==> src/rtl/tomasulo_pkg.sv <==
// Shared opcode encodings and decode helpers for the Tomasulo core.
package tomasulo_pkg;

    localparam int FUNC_W = 4;

    typedef logic [FUNC_W-1:0] func_t;

    typedef enum logic [FUNC_W-1:0] {
        OP_ADD   = 4'b0000,
        OP_SUB   = 4'b0001,
        OP_MUL   = 4'b0010,
        OP_DIV   = 4'b0011,
        OP_LOAD  = 4'b0100,
        OP_STORE = 4'b0101,
        OP_BEQ   = 4'b0110,
        OP_BNEQ  = 4'b0111
    } op_e;

    function automatic logic is_branch(input func_t func);
        return (func == OP_BEQ) || (func == OP_BNEQ);
    endfunction

    function automatic logic is_store(input func_t func);
        return func == OP_STORE;
    endfunction

endpackage

==> src/rtl/reorder_buffer_if.sv <==
// Issue / CDB / lookup / commit bundle between the ROB and the rest of the core.
interface reorder_buffer_if #(
    parameter int DEPTH  = 8,
    parameter int DATA_W = 16,
    parameter int REG_W  = 4,
    parameter int FUNC_W = 4
);
    localparam int IDX_W = $clog2(DEPTH);

    logic              alloc_valid;
    logic [FUNC_W-1:0] alloc_func;
    logic [REG_W-1:0]  alloc_rd;
    logic              alloc_ready;
    logic [IDX_W-1:0]  alloc_tag;

    logic              wb_valid;
    logic [IDX_W-1:0]  wb_tag;
    logic [DATA_W-1:0] wb_data;
    logic              wb_mispred;

    logic [IDX_W-1:0]  q_tag;
    logic              q_ready;
    logic [DATA_W-1:0] q_data;

    logic              commit_valid;
    logic              commit_ready;
    logic [FUNC_W-1:0] commit_func;
    logic [REG_W-1:0]  commit_rd;
    logic [DATA_W-1:0] commit_data;
    logic              flush;
    logic [IDX_W:0]    count;

    modport master (
        output alloc_valid, alloc_func, alloc_rd,
        output wb_valid, wb_tag, wb_data, wb_mispred,
        output q_tag, commit_ready,
        input  alloc_ready, alloc_tag, q_ready, q_data,
        input  commit_valid, commit_func, commit_rd, commit_data, flush, count
    );

    modport slave (
        input  alloc_valid, alloc_func, alloc_rd,
        input  wb_valid, wb_tag, wb_data, wb_mispred,
        input  q_tag, commit_ready,
        output alloc_ready, alloc_tag, q_ready, q_data,
        output commit_valid, commit_func, commit_rd, commit_data, flush, count
    );

endinterface

==> src/rtl/reorder_buffer_ptr_ctrl.sv <==
// Head/tail/occupancy bookkeeping for the reorder buffer; flush snaps everything to empty.
module rob_ptr_ctrl #(
    parameter int DEPTH = 8,
    parameter int IDX_W = $clog2(DEPTH)
) (
    input  logic             clk1,
    input  logic             rst_n,
    input  logic             alloc_fire,
    input  logic             commit_fire,
    input  logic             flush,
    output logic [IDX_W-1:0] head,
    output logic [IDX_W-1:0] tail,
    output logic [IDX_W:0]   count,
    output logic             full,
    output logic             empty
);

    logic [IDX_W-1:0] head_reg, tail_reg;
    logic [IDX_W:0]   count_reg, count_next;

    always_comb begin
        count_next = count_reg;
        unique case ({alloc_fire, commit_fire})
            2'b10:   count_next = count_reg + 1'b1;
            2'b01:   count_next = count_reg - 1'b1;
            default: count_next = count_reg;
        endcase
    end

    // Pointers wrap for free because DEPTH is a power of two.
    always_ff @(posedge clk1) begin
        if (!rst_n || flush) begin
            head_reg  <= '0;
            tail_reg  <= '0;
            count_reg <= '0;
        end else begin
            if (alloc_fire)  tail_reg <= tail_reg + 1'b1;
            if (commit_fire) head_reg <= head_reg + 1'b1;
            count_reg <= count_next;
        end
    end

    assign head  = head_reg;
    assign tail  = tail_reg;
    assign count = count_reg;
    assign full  = (count_reg == (IDX_W+1)'(DEPTH));
    assign empty = (count_reg == '0);

endmodule

==> src/rtl/reorder_buffer.sv <==
// In-order-commit reorder buffer: allocates at tail, completes from the CDB, commits at head.
module reorder_buffer
    import tomasulo_pkg::*;
#(
    parameter int DEPTH  = 8,
    parameter int DATA_W = 16,
    parameter int REG_W  = 4,
    parameter int FUNC_W = 4
) (
    input  logic             clk1,
    input  logic             rst_n,
    reorder_buffer_if.slave  rob
);

    localparam int IDX_W = $clog2(DEPTH);

    logic              busy_reg    [DEPTH];
    logic              done_reg    [DEPTH];
    logic              mispred_reg [DEPTH];
    logic [FUNC_W-1:0] func_mem    [DEPTH];
    logic [REG_W-1:0]  rd_mem      [DEPTH];
    logic [DATA_W-1:0] data_mem    [DEPTH];

    logic [IDX_W-1:0] head, tail;
    logic [IDX_W:0]   count;
    logic             full, empty;
    logic             alloc_fire, commit_fire, flush;
    logic             commit_valid, q_fwd;
    func_t            head_op;

    rob_ptr_ctrl #(
        .DEPTH (DEPTH),
        .IDX_W (IDX_W)
    ) u_ptr_ctrl (
        .clk1        (clk1),
        .rst_n       (rst_n),
        .alloc_fire  (alloc_fire),
        .commit_fire (commit_fire),
        .flush       (flush),
        .head        (head),
        .tail        (tail),
        .count       (count),
        .full        (full),
        .empty       (empty)
    );

    assign head_op      = func_t'(func_mem[head]);
    assign commit_valid = !empty && busy_reg[head] && done_reg[head];
    assign commit_fire  = commit_valid && rob.commit_ready;
    assign flush        = commit_fire && is_branch(head_op) && mispred_reg[head];
    // No full bypass: a commit this cycle does not free a slot for this cycle's alloc.
    assign alloc_fire   = rob.alloc_valid && rob.alloc_ready;

    assign rob.alloc_ready  = !full && !flush;
    assign rob.alloc_tag    = tail;
    assign rob.commit_valid = commit_valid;
    assign rob.commit_func  = func_mem[head];
    assign rob.commit_rd    = rd_mem[head];
    assign rob.commit_data  = data_mem[head];
    assign rob.flush        = flush;
    assign rob.count        = count;

    genvar gi;
    generate
        for (gi = 0; gi < DEPTH; gi++) begin : g_entry
            logic alloc_hit, commit_hit, wb_hit;

            assign alloc_hit  = alloc_fire && (tail == IDX_W'(gi));
            assign commit_hit = commit_fire && (head == IDX_W'(gi));
            assign wb_hit     = rob.wb_valid && (rob.wb_tag == IDX_W'(gi)) && busy_reg[gi]
                                && rst_n && !flush;

            always_ff @(posedge clk1) begin
                if (!rst_n || flush) begin
                    busy_reg[gi]    <= 1'b0;
                    done_reg[gi]    <= 1'b0;
                    mispred_reg[gi] <= 1'b0;
                end else if (alloc_hit) begin
                    busy_reg[gi]    <= 1'b1;
                    done_reg[gi]    <= 1'b0;
                    mispred_reg[gi] <= 1'b0;
                end else begin
                    if (commit_hit) busy_reg[gi] <= 1'b0;
                    if (wb_hit) begin
                        done_reg[gi]    <= 1'b1;
                        mispred_reg[gi] <= rob.wb_mispred;
                    end
                end
            end

            always_ff @(posedge clk1) begin
                if (alloc_hit) begin
                    func_mem[gi] <= rob.alloc_func;
                    rd_mem[gi]   <= rob.alloc_rd;
                end
                if (wb_hit) data_mem[gi] <= rob.wb_data;
            end
        end
    endgenerate

    // CDB forward lets issue see a result in the same cycle it is broadcast.
    assign q_fwd       = rob.wb_valid && (rob.wb_tag == rob.q_tag) && busy_reg[rob.q_tag];
    assign rob.q_ready = q_fwd || (busy_reg[rob.q_tag] && done_reg[rob.q_tag]);
    assign rob.q_data  = q_fwd ? rob.wb_data : data_mem[rob.q_tag];

endmodule

==> src/flat_wrapper.sv <==
// flat-port wrapper written by rule: the top's interface ports become plain ports
module reorder_buffer_flat import tomasulo_pkg::*;
#(
    parameter int DEPTH  = 8,
    parameter int DATA_W = 16,
    parameter int REG_W  = 4,
    parameter int FUNC_W = 4
)
  (clk1, rst_n, rob_alloc_valid, rob_alloc_func, rob_alloc_rd, rob_wb_valid, rob_wb_tag, rob_wb_data, rob_wb_mispred, rob_q_tag, rob_commit_ready, rob_alloc_ready, rob_alloc_tag, rob_q_ready, rob_q_data, rob_commit_valid, rob_commit_func, rob_commit_rd, rob_commit_data, rob_flush, rob_count);
  reorder_buffer_if #(.DEPTH(DEPTH), .DATA_W(DATA_W), .REG_W(REG_W), .FUNC_W(FUNC_W)) rob_i ();
  input  logic clk1;
  input  logic rst_n;
  input wire logic [$bits(rob_i.alloc_valid)-1:0] rob_alloc_valid;
  input wire logic [$bits(rob_i.alloc_func)-1:0] rob_alloc_func;
  input wire logic [$bits(rob_i.alloc_rd)-1:0] rob_alloc_rd;
  input wire logic [$bits(rob_i.wb_valid)-1:0] rob_wb_valid;
  input wire logic [$bits(rob_i.wb_tag)-1:0] rob_wb_tag;
  input wire logic [$bits(rob_i.wb_data)-1:0] rob_wb_data;
  input wire logic [$bits(rob_i.wb_mispred)-1:0] rob_wb_mispred;
  input wire logic [$bits(rob_i.q_tag)-1:0] rob_q_tag;
  input wire logic [$bits(rob_i.commit_ready)-1:0] rob_commit_ready;
  output wire logic [$bits(rob_i.alloc_ready)-1:0] rob_alloc_ready;
  output wire logic [$bits(rob_i.alloc_tag)-1:0] rob_alloc_tag;
  output wire logic [$bits(rob_i.q_ready)-1:0] rob_q_ready;
  output wire logic [$bits(rob_i.q_data)-1:0] rob_q_data;
  output wire logic [$bits(rob_i.commit_valid)-1:0] rob_commit_valid;
  output wire logic [$bits(rob_i.commit_func)-1:0] rob_commit_func;
  output wire logic [$bits(rob_i.commit_rd)-1:0] rob_commit_rd;
  output wire logic [$bits(rob_i.commit_data)-1:0] rob_commit_data;
  output wire logic [$bits(rob_i.flush)-1:0] rob_flush;
  output wire logic [$bits(rob_i.count)-1:0] rob_count;
  assign rob_i.alloc_valid = rob_alloc_valid;
  assign rob_i.alloc_func = rob_alloc_func;
  assign rob_i.alloc_rd = rob_alloc_rd;
  assign rob_i.wb_valid = rob_wb_valid;
  assign rob_i.wb_tag = rob_wb_tag;
  assign rob_i.wb_data = rob_wb_data;
  assign rob_i.wb_mispred = rob_wb_mispred;
  assign rob_i.q_tag = rob_q_tag;
  assign rob_i.commit_ready = rob_commit_ready;
  assign rob_alloc_ready = rob_i.alloc_ready;
  assign rob_alloc_tag = rob_i.alloc_tag;
  assign rob_q_ready = rob_i.q_ready;
  assign rob_q_data = rob_i.q_data;
  assign rob_commit_valid = rob_i.commit_valid;
  assign rob_commit_func = rob_i.commit_func;
  assign rob_commit_rd = rob_i.commit_rd;
  assign rob_commit_data = rob_i.commit_data;
  assign rob_flush = rob_i.flush;
  assign rob_count = rob_i.count;
  reorder_buffer #(.DEPTH(DEPTH), .DATA_W(DATA_W), .REG_W(REG_W), .FUNC_W(FUNC_W)) u_core (.clk1(clk1), .rst_n(rst_n), .rob(rob_i));
endmodule
==> config.mk <==
export PLATFORM = ihp-sg13g2
export DESIGN_NAME = reorder_buffer_flat
export DESIGN_NICKNAME = d
export VERILOG_FILES = /design/src/rtl/tomasulo_pkg.sv /design/src/rtl/reorder_buffer_if.sv /design/src/rtl/reorder_buffer_ptr_ctrl.sv /design/src/rtl/reorder_buffer.sv /design/src/flat_wrapper.sv
export SDC_FILE = /design/constraint.sdc
export NUM_CORES = 1
export LEC_CHECK = 0
export BUFFER_PORTS_ARGS = -buffer_cell sg13g2_buf_1
export CAP_MARGIN = 20
export CELL_PAD_IN_SITES_DETAIL_PLACEMENT = 0
export CELL_PAD_IN_SITES_GLOBAL_PLACEMENT = 1
export CORE_ASPECT_RATIO = 1.1
export CORE_MARGIN = 17
export CORE_UTILIZATION = 50
export CTS_BUF_LIST = sg13g2_buf_16
export CTS_CLUSTER_DIAMETER = 40
export DETAILED_ROUTE_END_ITERATION = 7
export PLACE_DENSITY_LB_ADDON = 0.1
export SLEW_MARGIN = 20
export SYNTH_ARGS = -nofsm -noshare
export SYNTH_HDL_FRONTEND = slang
export SYNTH_SLANG_ARGS = --single-unit
==> constraint.sdc <==
create_clock -name clk1 -period 1.93 [get_ports clk1]
set_input_delay 0.0965 -clock clk1 [delete_from_list [all_inputs] [get_ports clk1]]
set_output_delay 0.0965 -clock clk1 [all_outputs]
set_load 0.005 [all_outputs]
Word level (Yosys, flattened, before mapping)
Memory sizes are Yosys's and may differ from the RTL's. A register that Yosys moved wholly into a read port is not among the register bits.
Index checks and enable logic that the tools add are counted.

operators by class
  add/subtract/negate cells = 4
  equality and inequality tests = 27
  mux-type cells = 231
  bitwise gates (word level) = 48
  reduce and logical (&&, ||, !) cells = 91

operator list
  operator             count
  $mux 1               175
  $mux 16              8
  $reduce_or 16->1     7
  $mux 3               33
  $logic_and 1x1->1    58
  $mux 4               14
  $reduce_or 4->1      14
  $or 1x1->1           48
  $eq 3x3->1 const B   12
  $eq 3x2->1 const B   6
  $eq 3x1->1 const B   3
  $logic_not 3->1      3
  $eq 4x3->1 const B   2
  $pmux 4 s2           1
  $add 3x1->3 const B  2
  $add 4x1->4 const B  1
  $eq 4x4->1 const B   1
  $logic_not 1->1      4
  $logic_not 4->1      1
  $sub 4x1->4 const B  1
  $eq 3x3->1           1
  $logic_or 1x1->1     3
  $eq 2x1->1 const B   1
  $eq 2x2->1 const B   1
  $reduce_bool 2->1    1

word-level totals
  bits in registers = 10
  bits in writable memories = 216
  output and inout port bits = 51
  memories = 6

memory list
  name                words  bits a word  read ports  clocked after memory_dff  write ports  RTL line              RTL
  u_core.data_mem     8      16           2           1                         1            reorder_buffer.sv:22  logic [DATA_W-1:0] data_mem [DEPTH];
  u_core.func_mem     8      4            1           1                         1            reorder_buffer.sv:20  logic [FUNC_W-1:0] func_mem [DEPTH];
  u_core.rd_mem       8      4            1           1                         1            reorder_buffer.sv:21  logic [REG_W-1:0] rd_mem [DEPTH];
  u_core.busy_reg     8      1            10          1                         8            reorder_buffer.sv:17  logic busy_reg [DEPTH];
  u_core.done_reg     8      1            2           1                         8            reorder_buffer.sv:18  logic done_reg [DEPTH];
  u_core.mispred_reg  8      1            1           1                         8            reorder_buffer.sv:19  logic mispred_reg [DEPTH];

Depth between registers and ports, before layout
Gate-level depths: netlist of run 1.

  depth in word-level cells = 21
  gate-level depth with buffers = 11
  gate-level depth less buffers = 6

Cells and area by module
Synthesis of run 1 repeated with hierarchy kept, for this count alone.

second synthesis, totals
  cell total of the unflattened synthesis = 894
  area total of the unflattened synthesis = 22181.0 um2

by module, submodules not included
  module          times used  cells an instance  area an instance (um2)  seq. area each (um2)
  reorder_buffer  1           843                21259.3                 10581.6
  rob_ptr_ctrl    1           51                 921.7                   489.9

Worst setup path after synthesis of run 1
No wires, ideal clock.

  kind = reg2reg
  from = reg (tool-made name)
  to = mem u_core.func_mem[0][0]
  setup time = 0.122 ns
  arrival time = 1.341 ns
  data required time = 1.808 ns
  slack = 0.467 ns
  stages on the path, launching flop included = 10
  path buffers = 4
  period minus slack after synthesis = 1.463 ns
  path through = dfrbpq_1 > buf_8 > buf_16 > mux4_1 > mux2_2 > nor4_2 > buf_8 > nand2b_1 > buf_8 > mux2_1

RTL lines
  item       RTL line
  to (decl)  reorder_buffer.sv:20

==> summary.txt, run 1 <==
Critical path
  • CP endpoint kind: primary output
  • Worst reg2reg path depth: 12
  • Crit-path leading delay family: buffers and inverters
  • Slowest-stage cell, CP: buf_1
  • Max FO, Critical Path: 8
  • CP Depth: 7
  • CP startpoint kind: flip-flop
  • CP max stage delay: 0.27 ns
  • Worst path bufs/invs: 5
  • Crit path kind: flip-flop to primary output
  • Critical Path RT: 1.83 ns
  • Arrival @ worst endpoint: 1.69 ns
  • Cell Chain, Critical Path: buf_4 -> buf_1 -> buf_1 -> buf_1 -> mux4_1 -> mux2_1 -> buf_1
  • Cell mode on critical path: buf_1

Layout
  • Area Overhead vs Synth: 20.79%
  • Max reg flops: 128
  • Reg with most FFs: u_core.data_mem
  • Final Cell Area: 28030 µm²
  • Ant. Diodes: 0
  • Post-layout util: 0.6133
  • # fillers: 2282
  • Nets@finish: 1500
  • Biggest regs: u_core.data_mem: 128 flops, u_core.func_mem: 32 flops, u_core.rd_mem: 32 flops
  • Layout cell share with drive strength beyond 1: 0.1182

Global route
  • Vias in the first global route: 9433
  • Grt ovf: 0
  • First-pass GRT wire length: 67500 µm
  • Antenna violations before repair: 0
  • Total Routing Usage GR: 0.09236
  • Largest net degree at the start of global routing: 9

Pwr
  • Maximum vdd drop: 6.421 mV
  • Fraction of power spent switching nets: 0.1690
  • Pint: 12.27 mW
  • Net load switching power: 2.497 mW
  • Leak: 1302 nW
  • Sequential share of power: 0.483
  • Power Density: 526.9 nW/µm²
  • Combinational power share: 0.061
  • Clock power share: 0.456

Clock network
  • Clock Latency Late Sink: 0.27 ns
  • CTS tree: done
  • CTS Buf Count: 57
  • Clk buf depth: 3
  • Clk slew on worst S/H paths: 0.02 ns
  • Hold bufs inserted after CTS: 0
  • Clock sink count: 229
  • H-tree Lvls: 3
  • Root buf cell: buf_16

Logic synthesis
  • Seq/Total Area, Yosys: 0.4834
  • Top post-synthesis cells by area: dfrbpq_1, mux4_1, o21ai_1
  • Synth Cell Area: 23210 µm²
  • Leading cell types by count after synthesis: o21ai_1, dfrbpq_1, mux2_1
  • Count leader, synth: o21ai_1
  • Avg Synthesized Cell Area: 21.85 µm²
  • Ys flop type: dfrbpq_1
  • Synth warnings: 1
  • #FFs+latches synth: 229
  • Area leader, netlist: dfrbpq_1
  • Synth Instances: 1062
  • Yosys cell types: 39
  • Synth top area share: 0.4834

STA
  • Skew final: 0.007526 ns
  • Total negative setup slack: 0 ns
  • RSZ-0062 raised after global routing: no
  • Endpoints failing setup: 0
  • Slew at the pin closest to its max-slew limit: 0.3960 ns
  • Maximum clock rate: 0.5598 GHz
  • Min Tclk post-route: 1.786 ns
  • Max-fanout violation count: 0
  • Slew margin rel.: 0.8421
  • WHS: 0.09866 ns
  • Fin. max-slew vios: 0
  • Tcrit/Tclk final: 0.9256
  • Final Hold Fails: 0

Route
  • Wl on Metal2: 25080 µm
  • Antenna-violating nets left: 0
  • Total number of vias: 9019
  • Drt initial violations: 440
  • DRC: 0
  • Routed vias/inst: 6.025
  • Final WL: 43800 µm
  • Routed wl Metal3: 18320 µm
  • TritonRoute pass-1 iters: 4
  • Routed length per instance: 29.26 µm
  • Metal4 Wirelength: 398 µm

Die
  • Core Area: 45710 µm²
  • Io pins: 87
  • Die height: 260.0 µm
  • Chip width: 239.4 µm
  • Die ar.: 62240 µm²
  • Initial Util: 0.5078
  • N_taps: 0
  • Row count: 59

Run
  • Max cap viols: 0

Placement
  • DPL Wire Length: 33050 µm
  • Placed inst area: 24870 µm²
  • Final GP Congestion: 0.4597
  • IO Port Bufs: 86

Status
  • Outcome: finished, final reports clean

Min path
  • Hold path depth: 3
  • HP Class: input pin to flip-flop
[stage by stage]
step	instances	power (mW)	setup slack [ns]
2_1_floorplan	1290	7.866	0.4667
3_3_place_gp	1402	8.069	0.1435
3_5_place_dp	1402	8.084	0.1323
4_1_cts	1494	14.82	0.007226
5_1_grt	1497	15.15	0.009603
6_report	1497	14.77	0.1435
[per-layer routing]
metal,part of all wire,track usage
Metal2,0.57,0.2413
Metal3,0.42,0.1391
Metal4,0.0091,0
Metal5,0,0
[layout by cell type, fill, tap and decap left out, drive strengths merged, types with 25 or more instances in the layout]
master / Yosys / layout
mux4: 88 / 88
nand2b: 29 / 29
dfrbpq: 229 / 229
o21ai: 262 / 262
tiehi: 1 / 229
buf: 132 / 309
nor3: 25 / 25
a21oi: 50 / 50
inv: 4 / 34
nor2: 47 / 47
nor2b: 33 / 33
mux2: 91 / 91
[cell families after synthesis]
family	synth area share
buffers and inverters	0.09037
AOI/OAI and AO/OA	0.1243
muxes	0.2157
and+or+nand+nor	0.08036
other	0.0003127
xor gates and xnor gates	0.005629
DFF	0.4834
[cell type report]
type	count	area, µm²	area share
Tie cell	229	1662	0.05928
Clock buffer	62	2812	0.1003
Multi-Input combinational cell	696	9892	0.3529
Clock inverter	30	264.9	0.009449
Sequential cell	229	11220	0.4003
Timing Repair Buffer	247	2159	0.07702
Inverter	4	21.77	0.0007766
[final timing paths]
check,from,endpoint,slack (ns)
setup / recovery,flip-flop,rob_commit_data[7],0.14
hold / removal,rob_wb_data[12],u_core.data_mem[0][12],0.1
setup reg to reg,flip-flop,u_core.data_mem[0][15],0.17
hold reg to reg,u_core.data_mem[6][11],u_core.data_mem[6][11],0.30
[tightest hold or removal path, stage by stage]
cell and delay (ns):
buf_1 0.07, nand2b_2 0.09, o21ai_1 0.07
[power by group through the flow]
stage               clock network (mW)  registers (mW)  logic [mW]
CTS                               6.77            7.14       0.903
global placement                     0            7.18       0.885
finish                            6.74            7.14       0.899
floorplan                            0            7.12       0.745
detailed placement                   0            7.19       0.896
global route                      6.98            7.17       0.995
[repair_timing]
item	CTS	global route
endpoints found under the setup margin	5	6
resized for setup	5	9
pin swaps	0	1
setup buffers	0	3
(Power assumes the default switching activity.)
==> run 2, diff against run 1 <==
--- a/config.mk
+++ b/config.mk
@@ -9,9 +9,8 @@
 export CAP_MARGIN = 20
 export CELL_PAD_IN_SITES_DETAIL_PLACEMENT = 0
 export CELL_PAD_IN_SITES_GLOBAL_PLACEMENT = 1
-export CORE_ASPECT_RATIO = 1.1
 export CORE_MARGIN = 17
-export CORE_UTILIZATION = 50
+export CORE_UTILIZATION = 47
 export CTS_BUF_LIST = sg13g2_buf_16
 export CTS_CLUSTER_DIAMETER = 40
 export DETAILED_ROUTE_END_ITERATION = 7
==> constraint.sdc (replaced) <==
create_clock -name clk1 -period 1.4 [get_ports clk1]
set_input_delay 0.07 -clock clk1 [delete_from_list [all_inputs] [get_ports clk1]]
set_output_delay 0.07 -clock clk1 [all_outputs]
set_load 0.005 [all_outputs]
==> run 2 against run 1 <==
Against the previous run: the run now ends with setup timing unresolved; sequential share of layout area down 4.7 points; count of clock-buffer cells in the layout up 5; critical path depth up 4; clock power up 48%; flip-flop and latch count unchanged; total power up 44%; final cell count up 9.0%.
==> summary.txt, run 2 (synthesized netlist as in run 1, its figures left out) <==
Die
  • Die ar.: 65650 µm²
  • Initial Util: 0.4774
  • Io pins: 87
  • Die height: 256.2 µm
  • Core Area: 48620 µm²
  • N_taps: 0
  • Chip width: 256.2 µm
  • Row count: 58

Route
  • Metal4 Wirelength: 1028 µm
  • Antenna-violating nets left: 0
  • Total number of vias: 9497
  • TritonRoute pass-1 iters: 5
  • DRC: 0
  • Routed wl Metal3: 21240 µm
  • Routed length per instance: 29.50 µm
  • Wl on Metal2: 25870 µm
  • Drt initial violations: 365
  • Routed vias/inst: 5.819
  • Final WL: 48140 µm

Clock network
  • CTS Buf Count: 60
  • Clk buf depth: 3
  • Clock Latency Late Sink: 0.27 ns
  • Clk slew on worst S/H paths: 0.02 ns
  • Clock sink count: 229
  • CTS tree: done
  • H-tree Lvls: 3
  • Hold bufs inserted after CTS: 0
  • Root buf cell: buf_16

Layout
  • Most common cell after layout, fill and taps aside: o21ai_1
  • Most frequent cells in the layout: o21ai_1, tiehi, dfrbpq_1, buf_1, buf_16
  • # fillers: 2231
  • Biggest regs: u_core.data_mem: 128 flops, u_core.func_mem: 32 flops, u_core.rd_mem: 32 flops
  • Layout cell share with drive strength beyond 1: 0.2310
  • Area Overhead vs Synth: 37.11%
  • Ant. Diodes: 0
  • Finished Layout Cells: 1632
  • Nets@finish: 1625
  • Max reg flops: 128
  • Final Cell Area: 31820 µm²
  • Reg with most FFs: u_core.data_mem

Placement
  • IO Port Bufs: 86
  • Placed inst area: 26020 µm²
  • Placed insts: 1479
  • Final GP Congestion: 0.4863
  • DPL Wire Length: 34970 µm

Global route
  • Metal3 usage: 0.1547
  • Vias in the first global route: 10240
  • Total Routing Usage GR: 0.09658
  • Grt ovf: 0
  • First-pass GRT wire length: 73580 µm
  • Antenna violations before repair: 0
  • GR Util Metal2: 0.2389
  • GRT busiest layer: Metal2
  • Largest net degree at the start of global routing: 9
  • Metal4 global-route usage: 0.001120

STA
  • RSZ-0062 raised after global routing: yes
  • Final Hold Fails: 0
  • Maximum clock rate: 0.6053 GHz
  • Total negative setup slack: -46.21 ns
  • Min Tclk post-route: 1.652 ns
  • Tcrit/Tclk final: 1.180
  • Endpoints failing setup: 232
  • Skew final: 0.005426 ns
  • Fin. max-slew vios: 0
  • Slew margin rel.: 0.8977
  • Max-fanout violation count: 0
  • Final setup margin: -0.2520 ns
  • Slew at the pin closest to its max-slew limit: 0.2566 ns

Pwr
  • Leak: 1354 nW
  • Power Density: 668.2 nW/µm²
  • Maximum vdd drop: 7.533 mV

Critical path
  • CP startpoint kind: flip-flop
  • Critical Path RT: 1.55 ns
  • CP endpoint kind: flip-flop
  • Arrival @ worst endpoint: 1.80 ns
  • Max FO, Critical Path: 8
  • Crit path kind: flip-flop to flip-flop

Min path
  • HP Class: input pin to flip-flop
  • Hold Path Origin: rob_wb_data[11]

Run
  • Max cap viols: 0

Status
  • Outcome: complete, but fails checks
  • Violated checks: setup timing
[run 2: cell count changes in the layout (fill, tap and decap cells not counted), moves of 24 or more]
cell / previous run / this run
buf_8: 10 / 72
buf_16: 62 / 101
buf_2: 28 / 66
nor2_1: 46 / 22
nor2_2: 1 / 25
[run 2: layout make-up]
| class | instances | area, µm² | area share |
|---|---|---|---|
| Tie cell | 229 | 1662 | 0.05223 |
| Sequential cell | 229 | 11230 | 0.3529 |
| Multi-Input combinational cell | 696 | 10180 | 0.3198 |
| Inverter | 4 | 21.77 | 0.0006842 |
| Clock inverter | 38 | 313.9 | 0.009864 |
| Timing Repair Buffer | 369 | 5378 | 0.1690 |
| Clock buffer | 67 | 3039 | 0.09550 |
[run 2: metal layers]
metal / vias up / share of wire
Metal5: - / 0.00012
Metal4: 4 / 0.021
Metal3: 150 / 0.44
Metal2: 4308 / 0.54
Metal1: 5035 / -
[run 2: final timing paths]
path	slack (ns)	cells past startpoint	to
max	-0.25	11	u_core.rd_mem[7][3]
min	0.06	3	u_core.data_mem[0][11]
max reg2reg	-0.25	11	u_core.rd_mem[7][3]
min reg2reg	0.30	2	u_core.data_mem[5][7]
[run 2: critical path: stages (launching register included)]
cell	delay, ns
dfrbpq_2	0.20
buf_8	0.09
mux4_1	0.23
mux2_2	0.16
nor4_2	0.20
buf_8	0.15
buf_16	0.08
buf_16	0.06
buf_1	0.07
nor2_2	0.04
buf_8	0.10
mux2_1	0.15
[run 2: what timing repair did]
item	in CTS	in global routing
cloned	0	0
resized for setup	200	68
setup buffers	42	17
endpoints found under the setup margin	267	268
pin swaps	132	27
endpoints found under the hold margin	0	0
[run 2: power by group]
part,switching (mW),internal [mW]
logic,0.576,0.876
clock network,2.87,7.11
registers,0.222,9.62
[run 2: stage by stage]
step | utilization | total power [mW] | setup WS, ns | hold slack, ns
6_report | 0.6545 | 21.26 | -0.2520 | 0.06129
5_1_grt | 0.6545 | 21.80 | -0.3293 | 0.04658
3_3_place_gp | 0.5350 | 11.23 | -0.2038 | 0.2906
4_1_cts | 0.6453 | 21.30 | -0.2234 | 0.03754
2_1_floorplan | - | 10.84 | -0.01355 | 0.2036
3_5_place_dp | 0.5352 | 11.25 | -0.2447 | 0.2986
==> run 3, diff against run 2 <==
--- a/config.mk
+++ b/config.mk
@@ -15,6 +15,7 @@
 export CTS_CLUSTER_DIAMETER = 40
 export DETAILED_ROUTE_END_ITERATION = 7
 export PLACE_DENSITY_LB_ADDON = 0.1
+export RECOVER_POWER = 100
 export SLEW_MARGIN = 20
 export SYNTH_ARGS = -nofsm -noshare
 export SYNTH_HDL_FRONTEND = slang
==> run 3 against run 2 <==
Against the previous run: the flow still finishes with violations (setup timing); wire length is essentially flat; die area did not move; sequential power hardly changed; clock skew rose by 0.00053 ns; global-route usage unchanged; fmax increased by 0.44%; register-to-register slack is essentially flat; first-iteration DRC count rose by 8.8%; critical endpoint is now u_core.rd_mem[0][2]; largest cell class unchanged; highest routed layer is now Metal4.
==> summary.txt, run 3 (synthesized netlist as in run 1, its figures left out) <==
Global route
  • Vias in the first global route: 10240
  • Grt ovf: 0
  • Largest net degree at the start of global routing: 9
  • First-pass GRT wire length: 73580 µm
  • Total Routing Usage GR: 0.09658
  • Antenna violations before repair: 0

STA
  • Endpoints failing setup: 243
  • Slew at the pin closest to its max-slew limit: 0.2566 ns
  • Min Tclk post-route: 1.645 ns
  • Maximum clock rate: 0.6080 GHz
  • Fin. max-slew vios: 0
  • Max-fanout violation count: 0
  • Final setup margin: -0.2448 ns
  • Slew margin rel.: 0.8977
  • Final Hold Fails: 0
  • RSZ-0062 raised after global routing: yes
  • Skew final: 0.005957 ns
  • Tcrit/Tclk final: 1.175

Route
  • Routed length per instance: 29.50 µm
  • TritonRoute pass-1 iters: 4
  • Drt initial violations: 397
  • Total number of vias: 9456
  • Routed vias/inst: 5.794
  • Final WL: 48150 µm
  • Antenna-violating nets left: 0
  • DRC: 0

Pwr
  • Power Density: 668.3 nW/µm²
  • Leak: 1354 nW
  • Maximum vdd drop: 7.582 mV

Layout
  • Most frequent cells in the layout: o21ai_1, tiehi, dfrbpq_1, buf_1, buf_16
  • Max reg flops: 128
  • Biggest regs: u_core.data_mem: 128 flops, u_core.func_mem: 32 flops, u_core.rd_mem: 32 flops
  • Ant. Diodes: 0
  • Most common cell after layout, fill and taps aside: o21ai_1
  • Final Cell Area: 31810 µm²
  • Area Overhead vs Synth: 37.06%
  • Reg with most FFs: u_core.data_mem
  • Nets@finish: 1625
  • Layout cell share with drive strength beyond 1: 0.2286
  • Post-layout util: 0.6543

Clock network
  • Hold bufs inserted after CTS: 0
  • Clk buf depth: 3
  • H-tree Lvls: 3
  • Clk slew on worst S/H paths: 0.02 ns
  • CTS tree: done
  • Root buf cell: buf_16
  • CTS Buf Count: 60
  • Clock sink count: 229
  • Clock Latency Late Sink: 0.28 ns

Placement
  • Final GP Congestion: 0.4863
  • Placed inst area: 26020 µm²
  • Pre-CTS setup slack: -0.2447 ns
  • IO Port Bufs: 86
  • DPL Wire Length: 34970 µm

Die
  • Chip width: 256.2 µm
  • Initial Util: 0.4774
  • Row count: 58
  • Die height: 256.2 µm
  • Die ar.: 65650 µm²
  • Core Area: 48620 µm²
  • N_taps: 0
  • Io pins: 87

Critical path
  • Max FO, Critical Path: 8
  • CP endpoint kind: flip-flop
  • Critical Path RT: 1.55 ns
  • Arrival @ worst endpoint: 1.80 ns
  • Crit path kind: flip-flop to flip-flop
  • Flop-to-flop setup slack: -0.24 ns
  • CP startpoint kind: flip-flop

Status
  • Outcome: complete, but fails checks
  • Violated checks: setup timing

Min path
  • HP Class: input pin to flip-flop

Run
  • Max cap viols: 0
run 3: cell types whose count changed in the layout (fill, tap and decap cells not counted):
cell,previous run,this run
buf_1,182,184
dfrbpq_2,7,6
nand2b_1,18,19
nand2b_2,11,10
buf_2,66,64
dfrbpq_1,222,223
run 3: cell type report:
cell class	instances	area [µm²]
tie cells	229	1662
fillers	2234	16810
clock buffers	67	3039
repair buffers	369	5374
multi-input cells	696	10170
inverters	4	21.77
clock inverters	38	313.9
flip-flops and latches	229	11230
run 3: worst paths after layout:
path                               from  depth (start not counted)                     end
setup / recovery              flip-flop                         10     u_core.rd_mem[0][2]
hold / removal          rob_wb_data[11]                          3  u_core.data_mem[0][11]
setup reg to reg              flip-flop                         10     u_core.rd_mem[0][2]
hold reg to reg   u_core.data_mem[7][4]                          2   u_core.data_mem[7][4]
run 3: timing repair:
action / in CTS / in global routing
resized for setup: 200 / 68
setup buffers: 42 / 17
endpoints found under the setup margin: 267 / 268
pin swaps: 132 / 27
run 3: worst max-delay path, stage by stage (launching register included):
cell and delay, ns:
dfrbpq_2 0.20, buf_8 0.09, mux4_1 0.22, mux2_2 0.16, nor4_2 0.20, buf_8 0.15, buf_16 0.08, buf_16 0.06
nand2b_1 0.08, buf_8 0.11, mux2_1 0.16
run 3: metrics by stage:
stage	hold WS (ns)	setup TNS [ns]	total power [mW]	std cells
2_1_floorplan	0.2036	-0.4078	10.84	1290
6_report	0.06553	-44.95	21.26	1632
3_3_place_gp	0.2906	-36.63	11.23	1478
3_5_place_dp	0.2986	-43.16	11.25	1479
4_1_cts	0.03754	-37.90	21.30	1626
5_1_grt	0.04658	-66.79	21.79	1632
run 3: routing by layer:
metal	part of all wire	vias up	global-route usage	wire length, µm
Metal1	-	5036	-	-
Metal3	0.44	123	0.1547	21220
Metal2	0.54	4297	0.2389	25820
Metal5	0	-	0	0
Metal4	0.023	0	0.001120	1105
run 3: power breakdown:
| group | internal, mW | switching, mW |
|---|---|---|
| combinational | 0.876 | 0.577 |
| sequential | 9.62 | 0.222 |
| clock | 7.11 | 2.86 |
| total | 17.6 | 3.66 |
